--- src/rtl/boot_pkg.sv ---
// Shared types and constants for the instruction-memory boot loader.
package boot_pkg;

    localparam int BYTES_PER_WORD = 4;
    localparam int INSTR_WIDTH    = 32;

    typedef enum logic [2:0] {
        LEN_LO,
        LEN_HI,
        PAYLOAD,
        CHECK,
        DONE,
        ERROR
    } boot_state_e;

endpackage

--- src/rtl/byte_assembler.sv ---
// Packs accepted payload bytes little-endian into 32-bit instruction words.
module byte_assembler
    import boot_pkg::*;
(
    input  logic                   clk,
    input  logic                   reset,
    input  logic                   clear,
    input  logic                   byte_valid,
    input  logic [7:0]             byte_data,
    output logic                   word_valid,
    output logic [INSTR_WIDTH-1:0] word
);

    logic [1:0]  idx_q, idx_d;
    logic [23:0] low_q, low_d;

    always_comb begin
        idx_d = idx_q;
        low_d = low_q;
        if (clear) begin
            idx_d = '0;
            low_d = '0;
        end else if (byte_valid) begin
            idx_d = idx_q + 2'd1;
            case (idx_q)
                2'd0:    low_d[7:0]   = byte_data;
                2'd1:    low_d[15:8]  = byte_data;
                2'd2:    low_d[23:16] = byte_data;
                default: low_d        = low_q;
            endcase
        end
    end

    always_ff @(posedge clk) begin
        if (reset) begin
            idx_q <= '0;
            low_q <= '0;
        end else begin
            idx_q <= idx_d;
            low_q <= low_d;
        end
    end

    // The fourth byte completes the word straight from the input, no extra cycle.
    assign word_valid = byte_valid && !clear && (idx_q == 2'd3);
    assign word       = {byte_data, low_q};

endmodule

--- src/rtl/imem_boot_loader.sv ---
// Loads a framed, XOR-checked byte stream into instruction memory and holds the core in reset until it verifies.
module imem_boot_loader
    import boot_pkg::*;
#(
    parameter int                    ADDR_WIDTH = 64,
    parameter logic [ADDR_WIDTH-1:0] BASE_ADDR  = '0,
    parameter int                    MAX_WORDS  = 1024
) (
    input  logic                   clk,
    input  logic                   reset,
    input  logic                   in_valid,
    input  logic [7:0]             in_data,
    output logic                   in_ready,
    output logic                   imem_we,
    output logic [ADDR_WIDTH-1:0]  imem_addr,
    output logic [INSTR_WIDTH-1:0] imem_wdata,
    output logic                   cpu_reset,
    output logic                   done,
    output logic                   error,
    output boot_state_e            state_dbg
);

    // Byte transfer: a byte moves on a rising edge where in_valid && in_ready; no backpressure beyond in_ready.
    boot_state_e            state_q, state_d;
    logic                   accept, asm_valid, asm_clear, word_valid, last_word, oversize;
    logic [INSTR_WIDTH-1:0] word;
    logic [15:0]            len_w, len_q, word_cnt_q;
    logic [7:0]             len_lo_q, csum_q;
    logic [ADDR_WIDTH-1:0]  next_addr_q, imem_addr_q;
    logic [INSTR_WIDTH-1:0] imem_wdata_q;
    logic                   imem_we_q, done_q, error_q, cpu_reset_q;

    assign len_w     = {in_data, len_lo_q};
    assign oversize  = {16'd0, len_w} > 32'(MAX_WORDS);
    assign last_word = (word_cnt_q == len_q - 16'd1);

    always_ff @(posedge clk) begin
        if (reset) state_q <= LEN_LO;
        else       state_q <= state_d;
    end

    always_comb begin
        state_d = state_q;
        if (accept) begin
            case (state_q)
                LEN_LO:  state_d = LEN_HI;
                LEN_HI: begin
                    if (len_w == 16'd0) state_d = CHECK;
                    else if (oversize)  state_d = ERROR;
                    else                state_d = PAYLOAD;
                end
                PAYLOAD: if (word_valid && last_word) state_d = CHECK;
                CHECK:   state_d = (in_data == csum_q) ? DONE : ERROR;
                default: state_d = state_q;
            endcase
        end
    end

    always_comb begin
        in_ready  = !reset && (state_q inside {LEN_LO, LEN_HI, PAYLOAD, CHECK});
        accept    = in_valid && in_ready;
        asm_valid = accept && (state_q == PAYLOAD);
        asm_clear = reset || (state_q != PAYLOAD);
    end

    byte_assembler u_asm (
        .clk        (clk),
        .reset      (reset),
        .clear      (asm_clear),
        .byte_valid (asm_valid),
        .byte_data  (in_data),
        .word_valid (word_valid),
        .word       (word)
    );

    always_ff @(posedge clk) begin
        if (reset) begin
            len_lo_q     <= '0;
            len_q        <= '0;
            csum_q       <= '0;
            word_cnt_q   <= '0;
            next_addr_q  <= BASE_ADDR;
            imem_we_q    <= 1'b0;
            imem_addr_q  <= BASE_ADDR;
            imem_wdata_q <= '0;
            done_q       <= 1'b0;
            error_q      <= 1'b0;
            cpu_reset_q  <= 1'b1;
        end else begin
            imem_we_q <= word_valid;
            // The check byte itself is excluded from the running XOR.
            if (accept && state_q != CHECK) csum_q <= csum_q ^ in_data;
            if (accept && state_q == LEN_LO) len_lo_q <= in_data;
            if (accept && state_q == LEN_HI) len_q <= len_w;
            if (word_valid) begin
                imem_addr_q  <= next_addr_q;
                imem_wdata_q <= word;
                next_addr_q  <= next_addr_q + ADDR_WIDTH'(BYTES_PER_WORD);
                word_cnt_q   <= word_cnt_q + 16'd1;
            end
            done_q      <= (state_d == DONE);
            error_q     <= (state_d == ERROR);
            cpu_reset_q <= (state_d != DONE);
        end
    end

    assign imem_we    = imem_we_q;
    assign imem_addr  = imem_addr_q;
    assign imem_wdata = imem_wdata_q;
    assign done       = done_q;
    assign error      = error_q;
    assign cpu_reset  = cpu_reset_q;
    assign state_dbg  = state_q;

endmodule
--- config.mk ---
export PLATFORM = ihp-sg13g2
export DESIGN_NAME = imem_boot_loader
export DESIGN_NICKNAME = d
export VERILOG_FILES = /design/src/rtl/boot_pkg.sv /design/src/rtl/byte_assembler.sv /design/src/rtl/imem_boot_loader.sv
export SDC_FILE = /design/constraint.sdc
export NUM_CORES = 1
export LEC_CHECK = 0
export BUFFER_PORTS_ARGS = -buffer_cell sg13g2_buf_2
export CORE_MARGIN = 20
export CORE_UTILIZATION = 35
export CTS_CLUSTER_DIAMETER = 120
export DETAILED_ROUTE_END_ITERATION = 6
export PLACE_DENSITY = 0.58
export SLEW_MARGIN = 5
export SYNTH_ARGS = -nofsm -noshare
export SYNTH_HDL_FRONTEND = slang
export SYNTH_SLANG_ARGS = --single-unit
--- constraint.sdc ---
create_clock -name clk -period 3.05 [get_ports clk]
set_clock_uncertainty 0.15 [all_clocks]
set_input_delay 0.1525 -clock clk [delete_from_list [all_inputs] [get_ports clk]]
set_output_delay 0.1525 -clock clk [all_outputs]
set_load 0.03 [all_outputs]
---- After elaboration in Yosys (flattened, before gate mapping) ----
Index checks and enable logic that the tools add are counted.
storage, ports and cells
  flip-flop bits (word level) ............. 241
  input port bits ......................... 11
  output and inout port bits .............. 104
operators by class
  bitwise operators ....................... 1
  add/subtract/negate cells ............... 4
  $lt $le $gt $ge ......................... 1
  equal/unequal tests ..................... 13
  multiplexer cells ....................... 6
  reduce and logical (&&, ||, !) cells .... 20
operators by type and width
  operator                                                                            count
  64-bit by 3-bit adder with 64-bit output (second input constant)                    1
  16-bit by 1-bit adder with 16-bit output (second input constant)                    1
  16-bit equality test                                                                1
  16-bit by 11-bit greater-than comparator with 1-bit output (second input constant)  1
  16-bit zero test                                                                    1
  16-bit by 1-bit subtractor with 16-bit output (second input constant)               1
  3-bit two-way mux                                                                   4
  3-bit case mux with 4 select lines                                                  1
  1-bit logical AND                                                                   9
  8-bit equality test                                                                 1
  8-bit bitwise XOR                                                                   1
  3-bit by 2-bit equality test with 1-bit output (second input constant)              2
  3-bit equality test (second input constant)                                         2
  3-bit by 2-bit != test with 1-bit output (second input constant)                    2
  2-bit AND reduction                                                                 3
  2-bit equality test (second input constant)                                         2
  4-bit nonzero test                                                                  1
  3-bit by 1-bit equality test with 1-bit output (second input constant)              1
  3-bit zero test                                                                     1
  3-bit != test (second input constant)                                               1
  2-bit by 1-bit adder with 2-bit output (second input constant)                      1
  2-bit by 1-bit equality test with 1-bit output (second input constant)              1
  1-bit zero test                                                                     2
  2-bit zero test                                                                     1
  other kinds (3)                                                                     3

---- Longest topological paths before layout ----
Gate-level depths: netlist of the first run.
  depth in word-level cells ............... 12
  depth in mapped cells ................... 10
  mapped depth without buffers ............ 7

---- By module ----
Synthesis of the first run repeated with hierarchy kept, for this count alone.
second synthesis, totals
  cell total of the unflattened synthesis .. 1223
  area total of the unflattened synthesis .. 20753.0 µm²
modules (own cells, without submodules)
  module            cells an instance  times used  area each (µm²)  sequential area each (µm²)
  imem_boot_loader  1102               1           18459.6          10336.6
  byte_assembler    121                1           2293.4           1273.7

---- Least setup slack after synthesis of the first run ----
OpenSTA, ideal clock, no wires.
  path type ............................... register to register
  from .................................... register state_q[2], in the netlist state_dbg[2]
  to ...................................... register next_addr_q[63]
  data required time ...................... 2778 ps
  arrival ................................. 1521 ps
  buffers on the path ..................... 3
  setup slack ............................. 1257 ps
  cell stages (with the launch flop) ...... 10
  path through ............................ dfrbpq_1 > buf_4 > nor2_2 > nand3_1 > buf_4 > or4_1 > buf_1 > nor4_2 > and3_1 > mux2_1
on the way
  longest elaborated chain between the ends .. 7
  elaborated cells between the ends (all ways) .. 13
ends and longest elaborated chain
  what                                                                    RTL line                source
  start: declaration                                                      imem_boot_loader.sv:24  boot_state_e state_q, state_d;
  start signal: assignment                                                imem_boot_loader.sv:39  else state_q <= state_d;
  3-bit by 1-bit equality test with 1-bit output (tied with other cells)  imem_boot_loader.sv:60  in_ready = !reset && (state_q inside {LEN_LO, LEN_HI, PAYLOAD, CHECK});
  4-bit nonzero test *                                                    imem_boot_loader.sv:60
  1-bit logical AND *                                                     imem_boot_loader.sv:60
  named net in_ready                                                      imem_boot_loader.sv:13  output logic in_ready,
  1-bit logical AND *                                                     imem_boot_loader.sv:61  accept = in_valid && in_ready;
  1-bit logical AND *                                                     imem_boot_loader.sv:62  asm_valid = accept && (state_q == PAYLOAD);
  1-bit logical AND * (2 in a row)                                        byte_assembler.sv:45    assign word_valid = byte_valid && !clear && (idx_q == 2'd3);
  end signal: assignment                                                  imem_boot_loader.sv:98  next_addr_q <= next_addr_q + ADDR_WIDTH'(BYTES_PER_WORD);
  end: declaration                                                        imem_boot_loader.sv:29  logic [ADDR_WIDTH-1:0] next_addr_q, imem_addr_q;
Mark *: on every way through the listed nets, which the timed path passes. The rest lies on a longest branch.
A chain may end at the register's enable or synchronous reset.

---- Final worst setup path of the first run ----
  from .................................... input port reset
  to ...................................... register word_cnt_q[13]
on the way
  longest elaborated chain between the ends .. 6
  elaborated cells between the ends (all ways) .. 8
ends and longest elaborated chain
  what                            RTL line                source
  start: declaration              imem_boot_loader.sv:10  input logic reset,
  1-bit zero test                 imem_boot_loader.sv:60
  1-bit logical AND               imem_boot_loader.sv:60
  1-bit logical AND               imem_boot_loader.sv:61
  1-bit logical AND               imem_boot_loader.sv:62
  1-bit logical AND (2 in a row)  byte_assembler.sv:45
  end signal: assignment          imem_boot_loader.sv:99  word_cnt_q <= word_cnt_q + 16'd1;
  end: declaration                imem_boot_loader.sv:27  logic [15:0] len_w, len_q, word_cnt_q;
Parallel ways exist; a longest one is shown, timed or not.

==> impl_summary.log, run 1 <==
[metrics] required time of the worst setup path: 3.07 ns
[metrics] share of the cycle needed by the critical path after routing: 0.7365
[metrics] simple-gate share of the synthesized area: 0.2415
[metrics] clock slew at reported path FFs: 0.02 ns
[metrics] number of vias per cell after detailed routing: 5.360
[metrics] total of flip-flops plus latches after synthesis: 237
[metrics] summed negative setup slack over all endpoints: 0 ns
[metrics] synthesis warning total: 1
[metrics] total global-route track usage: 0.06093
[metrics] kind of path behind the tightest hold check: in -> reg
[metrics] initial cell density of the core: 0.3600
[metrics] post-cts resize count: 0
[metrics] CP max stage cell: dlygate4sd3_1
[metrics] delay of the slowest cell on the worst path: 0.36 ns
[metrics] number of pins exceeding their max-slew limit in the final report: 0
[metrics] Worst VDD drop: 6428 uV
[metrics] area of the die: 80870 um2
[metrics] XOR/XNOR share of the synthesized area: 0.06527
[metrics] arrival time of the worst setup path: 2.27 ns
[metrics] run status: finished, final reports clean
[metrics] vias in the first global route: 9272
[metrics] Area Overhead vs Synth: 20.81%
[metrics] count of buffers from port buffering: 112
[metrics] critical register-to-register path endpoint: word_cnt_q[13]
[metrics] synthesized area divided by synthesized cell count: 16.71 um2
[metrics] startpoint kind of the worst setup timing path: input port
[metrics] Total Routed Length: 37600 um
[metrics] utilization after layout: 0.4349
[metrics] pins over their fanout limit: 0
[metrics] DRC violation total after the first TritonRoute iteration: 279
[metrics] number of detailed-route iterations in the first pass: 4
[metrics] post-route worst hold slack: 0.08077 ns
[metrics] number of rows in the core area: 63
[metrics] Distinct cells, synth: 36
[metrics] Clock Sinks: 237
[metrics] cell depth of the worst hold path: 5
[metrics] Rel. slew slack: 0.7938
[metrics] sequential share of the synthesized area: 0.5554
[metrics] Bufs and invs on worst path: 5
[metrics] Reg2Reg Setup Slack: 0.90 ns
[metrics] count of cells along the worst register-to-register path: 9
[metrics] Core Area: 58070 um2
[metrics] crit-path max FO: 8
[metrics] maximum capacitance violations: 0
[metrics] total via count after detailed routing: 8747
[metrics] static leakage: 2148 nW
[metrics] placed insts: 1584
[metrics] global-route wire length before repair: 59900 um
[metrics] dominant register cell in the synthesized netlist: dfrbpq_1
[metrics] DRC Markers: 0
[metrics] count of endpoints failing hold in the final timing report: 0
[metrics] total CTS buffers: 39
[metrics] Worst Tran Pin Value: 0.5169 ns
[metrics] min Tclk post-route: 2.246 ns
[metrics] Setup CP Type: in -> reg
[metrics] cell type contributing the most total cell area after synthesis: dfrbpq_1
[metrics] endpoint class of the critical path: flip-flop
[metrics] latest clock arrival within the worst-skew pair: 0.29 ns
[metrics] Top cell by count, worst path: buf_1
[metrics] HPWL after detailed placement: 29120 um
[metrics] Crit Reg-Reg Startpoint: state_dbg[1]
[metrics] main combinational cell family by area after synthesis: simple AND/OR/NAND/NOR gates
[metrics] origin of the worst min-delay path: in_data[4]
[metrics] Layout Cell Area excl Fill: 25250 um2
[metrics] initial antenna violation count: 0
[metrics] share of the synthesized area in compound gates (AO/OA/AOI/OAI): 0.07829
[metrics] overflow left after global routing: 0
[metrics] # setup viols final: 0
[metrics] maximum achievable frequency: 445.2 MHz
[metrics] share of final-layout standard cells stronger than drive strength 1: 0.09926
[metrics] unrepaired setup endpoints after global routing: no
[metrics] largest net degree at the start of global routing: 9
[metrics] post-synthesis cell area: 20900 um2
[metrics] horizontal extent of the die: 284.4 um
[metrics] fraction of post-synthesis cell area in the top cell type by area: 0.5554
[metrics] cell type group with the largest total delay on the critical path: buffers and inverters
[metrics] number of nets at the end of the flow: 1642
[metrics] number of standard cells after synthesis: 1251
[metrics] multiplexer share of the synthesized area: 0.01389
[metrics] cells along the critical path: dlygate4sd3_1, buf_2, nor2_2, nand3_1, inv_2, buf_1, buf_1, and3_1, and4_1, nand2_1, mux2_1
[metrics] CTS H-tree depth: 3
[metrics] final cell count without fillers: 1632
[metrics] Pwr Density: 279.8 nW/um2
[metrics] area post-placement: 23470 um2
[metrics] number of tap cells inserted: 0
[metrics] TritonCTS clock tree: built
[metrics] Longest Clk Path Bufs: 3
[metrics] DIE HEIGHT: 284.4 um
[metrics] number of top-level pins: 115
[metrics] GP Congestion: 0.5004
[metrics] Hold Crit Endpoint: state_dbg[1]
[metrics] top area cells in the synthesized netlist: dfrbpq_1 (56%), nand2_1 (11%), a21oi_1 (6.7%)
[metrics] Root Driver: buf_8
[metrics] Detail Route Antenna Nets: 0
[metrics] count of inserted antenna diode cells: 0
[metrics] average detailed-routed wire length per instance: 23.04 um
how the worst max path moves through the flow:
stage / startpoint / end / slack, ns / cells after the start
2_1_floorplan: state_dbg[2] / next_addr_q[63] / 1.26 / 9
3_3_place_gp: u_asm.idx_q[0] / word_cnt_q[13] / 0.91 / 9
3_5_place_dp: reset / word_cnt_q[13] / 0.83 / 10
4_1_cts: reset / word_cnt_q[13] / 0.76 / 11
5_1_grt: reset / word_cnt_q[13] / 0.57 / 11
6_report: reset / word_cnt_q[13] / 0.80 / 11
worst register-to-register path, stage delays in order, from the launching register on:
cell,delay (ns)
dfrbpq_1,0.23
nor2b_2,0.17
nand3_1,0.32
inv_2,0.18
buf_1,0.16
buf_1,0.20
and3_1,0.22
and4_1,0.20
nand2_1,0.07
mux2_1,0.14
sequential cells by signal, summed over array words and instances (netlist names):
name / cells
imem_addr: 62
next_addr_q: 62
imem_wdata: 32
u_asm.low_q: 24
len_q: 16
word_cnt_q: 16
csum_q: 8
len_lo_q: 8
state_dbg: 3
u_asm.idx_q: 2
cpu_reset: 1
done: 1
error: 1
imem_we: 1
repair_timing:
action	in CTS	in global routing
setup buffers	0	0
hold endpoints to repair	14	0
hold buffers	6	0
final cells by class:
type | count | area (um2)
fillers | 3555 | 32820
multi-input cells | 886 | 8339
inverters | 18 | 99.79
clock buffers | 42 | 1687
tie cells | 239 | 1735
repair buffers | 210 | 1782
flip-flops and latches | 237 | 11610
stage by stage:
stage / setup slack [ns] / power [mW]
finish: 0.8037 / 7.066
global route: 0.5725 / 7.261
CTS: 0.7650 / 7.123
detailed placement: 0.8281 / 4.417
global placement: 0.9092 / 4.415
floorplan: 1.257 / 4.377
routing by layer:
metal / share of wire / wire (um) / track usage
Metal5: 0 / 0 / 0
Metal2: 0.54 / 20460 / 0.1499
Metal3: 0.44 / 16710 / 0.09894
Metal4: 0.012 / 433 / 0
cell usage after synthesis, types with 17 or more instances:
cell      count
nand2_1     307
dfrbpq_1    237
a21oi_1     154
nor2_1       97
buf_1        94
xor2_1       56
nand4_1      39
xnor2_1      38
nand3_1      28
and2_1       18
inv_1        17
nor2b_1      17
o21ai_1      17
report_power, final:
| part | total, mW | internal, mW | switching, mW |
|---|---|---|---|
| clock network | 2.68 | 1.76 | 0.912 |
| logic | 0.152 | 0.0407 | 0.111 |
| registers | 4.24 | 4.23 | 0.00865 |
cells by family after synthesis:
family	Yosys count
muxes	16
DFF	237
other	2
AOI/OAI and AO/OA	178
xor gates and xnor gates	94
and+or+nand+nor	598
buffers and inverters	126
cell usage in the layout (no fill, tap or decap), drive strengths merged, types with 5 or more instances in the layout:
cell type / n
a21oi: 154
and2: 18
and3: 11
and4: 15
buf: 246
dfrbpq: 237
dlygate4sd3: 6
inv: 18
mux2: 16
nand2: 307
nand2b: 9
nand3: 28
nand3b: 7
nand4: 39
nor2: 98
nor2b: 18
nor3: 14
nor4: 14
o21ai: 17
or2: 7
or3: 8
or4: 5
tiehi: 237
xnor2: 38
xor2: 56
(Power assumes the default switching activity.)
==> inputs of run 2 (changes only) <==
Settings changed: PLACE_DENSITY 0.58 to 0.6.
Clock period 3.05 ns to 2 ns, I/O delays scaled along.
==> run 2 against run 1 <==
Compared with the run above: clock power increased by 52%; clock-buffer cell count decreased by 1; register-to-register slack got worse by 0.69 ns; total power increased by 52%; sequential share of layout area decreased by 0.20 points; final cell count increased by 1.0%; critical path type is now reg -> reg; sequential power increased by 52%; core utilization increased by 0.19 points.
==> impl_summary.log, run 2 (synthesized netlist as in run 1, its figures left out) <==
[metrics] run status: finished, final reports clean
[metrics] Bufs and invs on worst path: 3 (-2)
[metrics] total global-route track usage: 0.06079 (-0.0001413)
[metrics] pins over their fanout limit: 0 (unchanged)
[metrics] DRC violation total after the first TritonRoute iteration: 288 (+3.2%)
[metrics] DIE HEIGHT: 284.4 um (unchanged)
[metrics] number of vias per cell after detailed routing: 5.372 (+0.24%)
[metrics] Worst Tran Pin Value: 0.5435 ns (+0.02656 ns)
[metrics] Rel. slew slack: 0.7832 (-0.01059)
[metrics] maximum capacitance violations: 0 (unchanged)
[metrics] endpoint class of the critical path: flip-flop
[metrics] Worst VDD drop: 9660 uV (+50%)
[metrics] vias in the first global route: 9111 (-1.7%)
[metrics] latest clock arrival within the worst-skew pair: 0.29 ns (about the same)
[metrics] critical register-to-register path endpoint: next_addr_q[27]
[metrics] startpoint kind of the worst setup timing path: flip-flop
[metrics] TritonCTS clock tree: built
[metrics] post-cts resize count: 0 (unchanged)
[metrics] # setup viols final: 0 (unchanged)
[metrics] origin of the worst min-delay path: in_data[5]
[metrics] total CTS buffers: 39 (unchanged)
[metrics] Detail Route Antenna Nets: 0 (unchanged)
[metrics] clock slew at reported path FFs: 0.03 ns (about the same)
[metrics] summed negative setup slack over all endpoints: 0 ns (unchanged)
[metrics] Pwr Density: 424.4 nW/um2 (+52%)
[metrics] number of rows in the core area: 63 (unchanged)
[metrics] delay of the slowest cell on the worst path: 0.24 ns (-0.12 ns)
[metrics] Area Overhead vs Synth: 21.34%
[metrics] DRC Markers: 0 (unchanged)
[metrics] count of cells along the worst register-to-register path: 9 (unchanged)
[metrics] Setup CP Type: reg -> reg
[metrics] count of inserted antenna diode cells: 0 (unchanged)
[metrics] average detailed-routed wire length per instance: 22.87 um (-0.74%)
[metrics] share of final-layout standard cells stronger than drive strength 1: 0.1019 (+0.002615)
[metrics] number of tap cells inserted: 0 (unchanged)
[metrics] CTS H-tree depth: 3 (unchanged)
[metrics] Clock Sinks: 237 (unchanged)
[metrics] overflow left after global routing: 0 (unchanged)
[metrics] share of the cycle needed by the critical path after routing: 0.8928
[metrics] Hold Crit Endpoint: state_dbg[1]
[metrics] cell depth of the worst hold path: 5 (unchanged)
[metrics] Top cell by count, worst path: buf_2
[metrics] crit-path max FO: 8 (unchanged)
[metrics] number of nets at the end of the flow: 1658 (+0.97%)
[metrics] static leakage: 2149 nW (about the same)
[metrics] maximum achievable frequency: 560.1 MHz
[metrics] most frequent standard cell in the layout excluding fill and tap cells: nand2_1
[metrics] count of endpoints failing hold in the final timing report: 0 (unchanged)
[metrics] horizontal extent of the die: 284.4 um (unchanged)
[metrics] Core Area: 58070 um2 (unchanged)
[metrics] kind of path behind the tightest hold check: in -> reg
[metrics] initial antenna violation count: 0 (unchanged)
[metrics] number of detailed-route iterations in the first pass: 4 (unchanged)
[metrics] overall power consumption: 10.76 mW (+52%)
[metrics] count of buffers from port buffering: 112 (unchanged)
[metrics] cell type group with the largest total delay on the critical path: simple AND/OR/NAND/NOR gates
[metrics] cells along the critical path: nor2b_2, nand3_1, buf_2, inv_2, buf_2, and4_1, and3_1, a21oi_1, nor3_1
[metrics] Reg2Reg Setup Slack: 0.21 ns (-0.69 ns)
[metrics] total via count after detailed routing: 8859 (+1.3%)
[metrics] largest net degree at the start of global routing: 9 (unchanged)
[metrics] HPWL after detailed placement: 28950 um (-0.58%)
[metrics] min Tclk post-route: 1.786 ns
[metrics] most frequent cells in the layout: nand2_1 (307), dfrbpq_1 (237), tiehi (237)
[metrics] global-route wire length before repair: 59450 um (-0.74%)
[metrics] number of top-level pins: 115 (unchanged)
[metrics] number of pins exceeding their max-slew limit in the final report: 0 (unchanged)
[metrics] Total Routed Length: 37710 um (+0.29%)
[metrics] GP Congestion: 0.4945 (-1.2%)
[metrics] unrepaired setup endpoints after global routing: no
[metrics] Crit Reg-Reg Startpoint: state_dbg[1]
[metrics] Longest Clk Path Bufs: 3 (unchanged)
[metrics] arrival time of the worst setup path: 1.78 ns (-0.49 ns)
[metrics] area of the die: 80870 um2 (unchanged)
[metrics] required time of the worst setup path: 1.99 ns (-1.08 ns)
[metrics] Root Driver: buf_8
[metrics] CP max stage cell: and4_1
[metrics] initial cell density of the core: 0.3600 (unchanged)
## run 2: final cells by class
class,count,area [um2]
clock buffer,41,1664
inverter,18,99.79
multi-input combinational,886,8339
timing repair buffer,226,1905
fill,3544,32700
tie,239,1735
sequential,237,11610
clock inverter,2,12.70
## run 2: repair_timing
action,CTS,global route
hold buffers,5,0
endpoints found under the hold margin,14,0
endpoints found under the setup margin,0,1
setup buffers,0,3
## run 2: metal layers
layer,global-route usage,up-vias,wire length [um]
Metal5,0,-,6
Metal4,0.0001066,2,397
Metal3,0.09580,80,16360
Metal2,0.1532,3898,20950
Metal1,-,4879,-
## run 2: where the power goes
| group | switching (mW) | internal, mW |
|---|---|---|
| sequential | 0.0132 | 6.45 |
| combinational | 0.171 | 0.0610 |
| clock | 1.41 | 2.65 |
| total | 1.60 | 9.17 |
## run 2: worst reg2reg max path, stage delays in order, from the launching register on
cell,delay (ns)
dfrbpq_1,0.23
nor2b_2,0.18
nand3_1,0.11
buf_2,0.14
inv_2,0.08
buf_2,0.13
and4_1,0.24
and3_1,0.18
a21oi_1,0.08
nor3_1,0.12
## run 2: metrics by stage
step                      setup WS, ns  cells  utilization  instance area (um2)  hold slack [ns]
after floorplan                 0.2072   1488            -                22620           0.1231
after global placement          0.2493   1598       0.4061                23580           0.1313
after detailed placement        0.1923   1598       0.4061                23580           0.1359
after CTS                       0.1758   1646       0.4364                25340         0.004045
after global routing           0.05922   1649       0.4368                25370         0.007892
final                           0.2145   1649       0.4368                25370          0.02129
## run 2: how the worst max path moves through the flow
stage	startpoint	end	slack (ns)	depth (start not counted)
after detailed placement	next_addr_q[36]	next_addr_q[52]	0.19	7
after global routing	next_addr_q[36]	next_addr_q[52]	0.06	8
after floorplan	state_dbg[2]	next_addr_q[63]	0.21	9
after global placement	next_addr_q[36]	next_addr_q[52]	0.25	7
after CTS	next_addr_q[36]	next_addr_q[52]	0.18	7
final	state_dbg[1]	next_addr_q[27]	0.21	9
==> inputs of run 3 (changes only) <==
Settings changed: REMOVE_ABC_BUFFERS set to 1.
==> run 3 against run 2 <==
Compared with the run above: final cell count down 0.18%; clock power about the same; core utilization about the same; sequential power about the same; critical path type unchanged; critical endpoint is now next_addr_q[29]; highest routed layer is now Metal4.
==> impl_summary.log, run 3 (synthesized netlist as in run 1, its figures left out) <==
[metrics] number of rows in the core area: 63 (unchanged)
[metrics] initial cell density of the core: 0.3600 (unchanged)
[metrics] largest net degree at the start of global routing: 9 (unchanged)
[metrics] area post-placement: 23550 um2 (-0.14%)
[metrics] vias in the first global route: 9550 (+4.8%)
[metrics] Reg2Reg Setup Slack: 0.18 ns (-0.03 ns)
[metrics] count of buffers added by post-CTS timing repair for setup: 0 (unchanged)
[metrics] Total Routed Length: 38500 um (+2.1%)
[metrics] Longest Clk Path Bufs: 3 (unchanged)
[metrics] DRC Markers: 0 (unchanged)
[metrics] min Tclk post-route: 1.818 ns (+0.03272 ns)
[metrics] total CTS buffers: 39 (unchanged)
[metrics] origin of the worst min-delay path: in_valid
[metrics] initial antenna violation count: 0 (unchanged)
[metrics] Layout Cell Area excl Fill: 25390 um2 (about the same)
[metrics] CP max stage cell: dfrbpq_1
[metrics] Post-Place Setup Slack: 0.1597 ns (-0.03256 ns)
[metrics] startpoint of the most critical setup path: state_dbg[1]
[metrics] overflow left after global routing: 0 (unchanged)
[metrics] most frequent cells in the layout: nand2_1 (307), dfrbpq_1 (237), tiehi (237)
[metrics] Setup CP Type: reg -> reg
[metrics] Root Driver: buf_8
[metrics] horizontal extent of the die: 284.4 um (unchanged)
[metrics] cell depth of the worst hold path: 4 (-1)
[metrics] number of nets at the end of the flow: 1656 (-0.12%)
[metrics] endpoint class of the critical path: flip-flop
[metrics] number of fill cells in the layout: 3555 (+0.31%)
[metrics] summed negative setup slack over all endpoints: 0 ns (unchanged)
[metrics] Core Area: 58070 um2 (unchanged)
[metrics] GP Congestion: 0.5164 (+4.4%)
[metrics] Clock Sinks: 237 (unchanged)
[metrics] startpoint kind of the worst setup timing path: flip-flop
[metrics] run status: finished, final reports clean
[metrics] Pwr Density: 425.5 nW/um2 (+0.27%)
[metrics] Worst VDD drop: 11090 uV (+15%)
[metrics] unrepaired setup endpoints after global routing: no
[metrics] Detail Route Antenna Nets: 0 (unchanged)
[metrics] number of tap cells inserted: 0 (unchanged)
[metrics] count of cells along the worst register-to-register path: 10 (+1)
[metrics] CTS H-tree depth: 3 (unchanged)
[metrics] final cell count without fillers: 1646 (-0.18%)
[metrics] TritonCTS clock tree: built
[metrics] average detailed-routed wire length per instance: 23.39 um (+2.3%)
[metrics] count of endpoints failing hold in the final timing report: 0 (unchanged)
[metrics] clock slew at reported path FFs: 0.03 ns (about the same)
[metrics] global-route wire length before repair: 61440 um (+3.3%)
[metrics] maximum achievable frequency: 550.0 MHz (-1.8%)
[metrics] Worst Tran Pin Value: 0.4589 ns (-0.08460 ns)
[metrics] number of top-level pins: 115 (unchanged)
[metrics] pins over their fanout limit: 0 (unchanged)
[metrics] required time of the worst setup path: 2.01 ns (+0.02 ns)
[metrics] final critical-path setup slack: 0.1818 ns (-0.03272 ns)
[metrics] Metal4 wire length: 693 um (+75%)
[metrics] cells along the critical path: nor2b_2, nand3_1, buf_2, nor4_2, buf_2, buf_1, buf_1, nand2_1, xor2_1, nor2_1
[metrics] total global-route track usage: 0.06283 (+0.002038)
[metrics] static leakage: 2147 nW (-0.12%)
[metrics] share of final-layout standard cells stronger than drive strength 1: 0.1002 (-0.001637)
[metrics] kind of path behind the tightest hold check: in -> reg
[metrics] post-route worst hold slack: 0.04881 ns (+0.02752 ns)
[metrics] HPWL after detailed placement: 29840 um (+3.1%)
[metrics] number of vias per cell after detailed routing: 5.437 (+1.2%)
[metrics] Rel. slew slack: 0.8170 (+0.03374)
[metrics] area of the die: 80870 um2 (unchanged)
[metrics] Area Overhead vs Synth: 21.45% (about the same)
[metrics] latest clock arrival within the worst-skew pair: 0.30 ns (about the same)
[metrics] DRC violation total after the first TritonRoute iteration: 348 (+21%)
[metrics] crit-path max FO: 8 (unchanged)
[metrics] most frequent standard cell in the layout excluding fill and tap cells: nand2_1
[metrics] Crit Reg-Reg Startpoint: state_dbg[1]
[metrics] placed insts: 1595 (-0.19%)
[metrics] sum of routed wire segments on Metal2: 20390 um (-2.7%)
[metrics] share of the cycle needed by the critical path after routing: 0.9091 (+0.01636)
[metrics] delay of the slowest cell on the worst path: 0.23 ns (about the same)
[metrics] number of pins exceeding their max-slew limit in the final report: 0 (unchanged)
[metrics] number of detailed-route iterations in the first pass: 4 (unchanged)
[metrics] count of buffers from port buffering: 112 (unchanged)
[metrics] maximum capacitance violations: 0 (unchanged)
[metrics] Detail Route Metal3 WL: 17420 um (+6.5%)
[metrics] arrival time of the worst setup path: 1.83 ns (+0.05 ns)
[metrics] DIE HEIGHT: 284.4 um (unchanged)
[metrics] # setup viols final: 0 (unchanged)
[metrics] count of inserted antenna diode cells: 0 (unchanged)
[metrics] total via count after detailed routing: 8949 (+1.0%)
-- run 3: stage by stage --
step | util | total power [mW]
global placement | 0.4056 | 6.736
finish | 0.4372 | 10.80
global route | 0.4372 | 11.08
CTS | 0.4372 | 10.86
detailed placement | 0.4056 | 6.739
floorplan | - | 6.627
-- run 3: power breakdown --
group | total, mW | switching [mW] | internal (mW)
Combinational | 0.240 | 0.174 | 0.0659
Clock | 4.10 | 1.41 | 2.69
Sequential | 6.46 | 0.0129 | 6.45
-- run 3: layout make-up --
class	instances	area, um2	area share
Multi-Input combinational cell	886	8339	0.3285
Timing Repair Buffer	224	1916	0.07547
Tie cell	239	1735	0.06832
Sequential cell	237	11610	0.4573
Clock buffer	42	1687	0.06647
Inverter	18	99.79	0.003931
-- run 3: critical path, delay by kind of cell, from the launching register on --
kind	cells	cell delay, ns
xor gates and xnor gates	1	0.11
buffers and inverters	4	0.63
DFF	1	0.23
and+or+nand+nor	5	0.57
-- run 3: timing repair --
item	CTS	global route
hold endpoints to repair	21	0
gates resized for setup	0	1
endpoints found under the setup margin	0	3
hold buffers	9	0
-- run 3: worst paths after layout --
| path | endpoint |
|---|---|
| max | next_addr_q[29] |
| min | u_asm.idx_q[0] |
| max reg2reg | next_addr_q[29] |
| min reg2reg | imem_wdata[8] |
-- run 3: per-layer routing --
metal / vias to the layer above / GRT usage / share of wire
Metal5: - / 0 / 0
Metal2: 3956 / 0.1532 / 0.53
Metal4: 0 / 0.0006927 / 0.018
Metal1: 4863 / - / -
Metal3: 130 / 0.1026 / 0.45
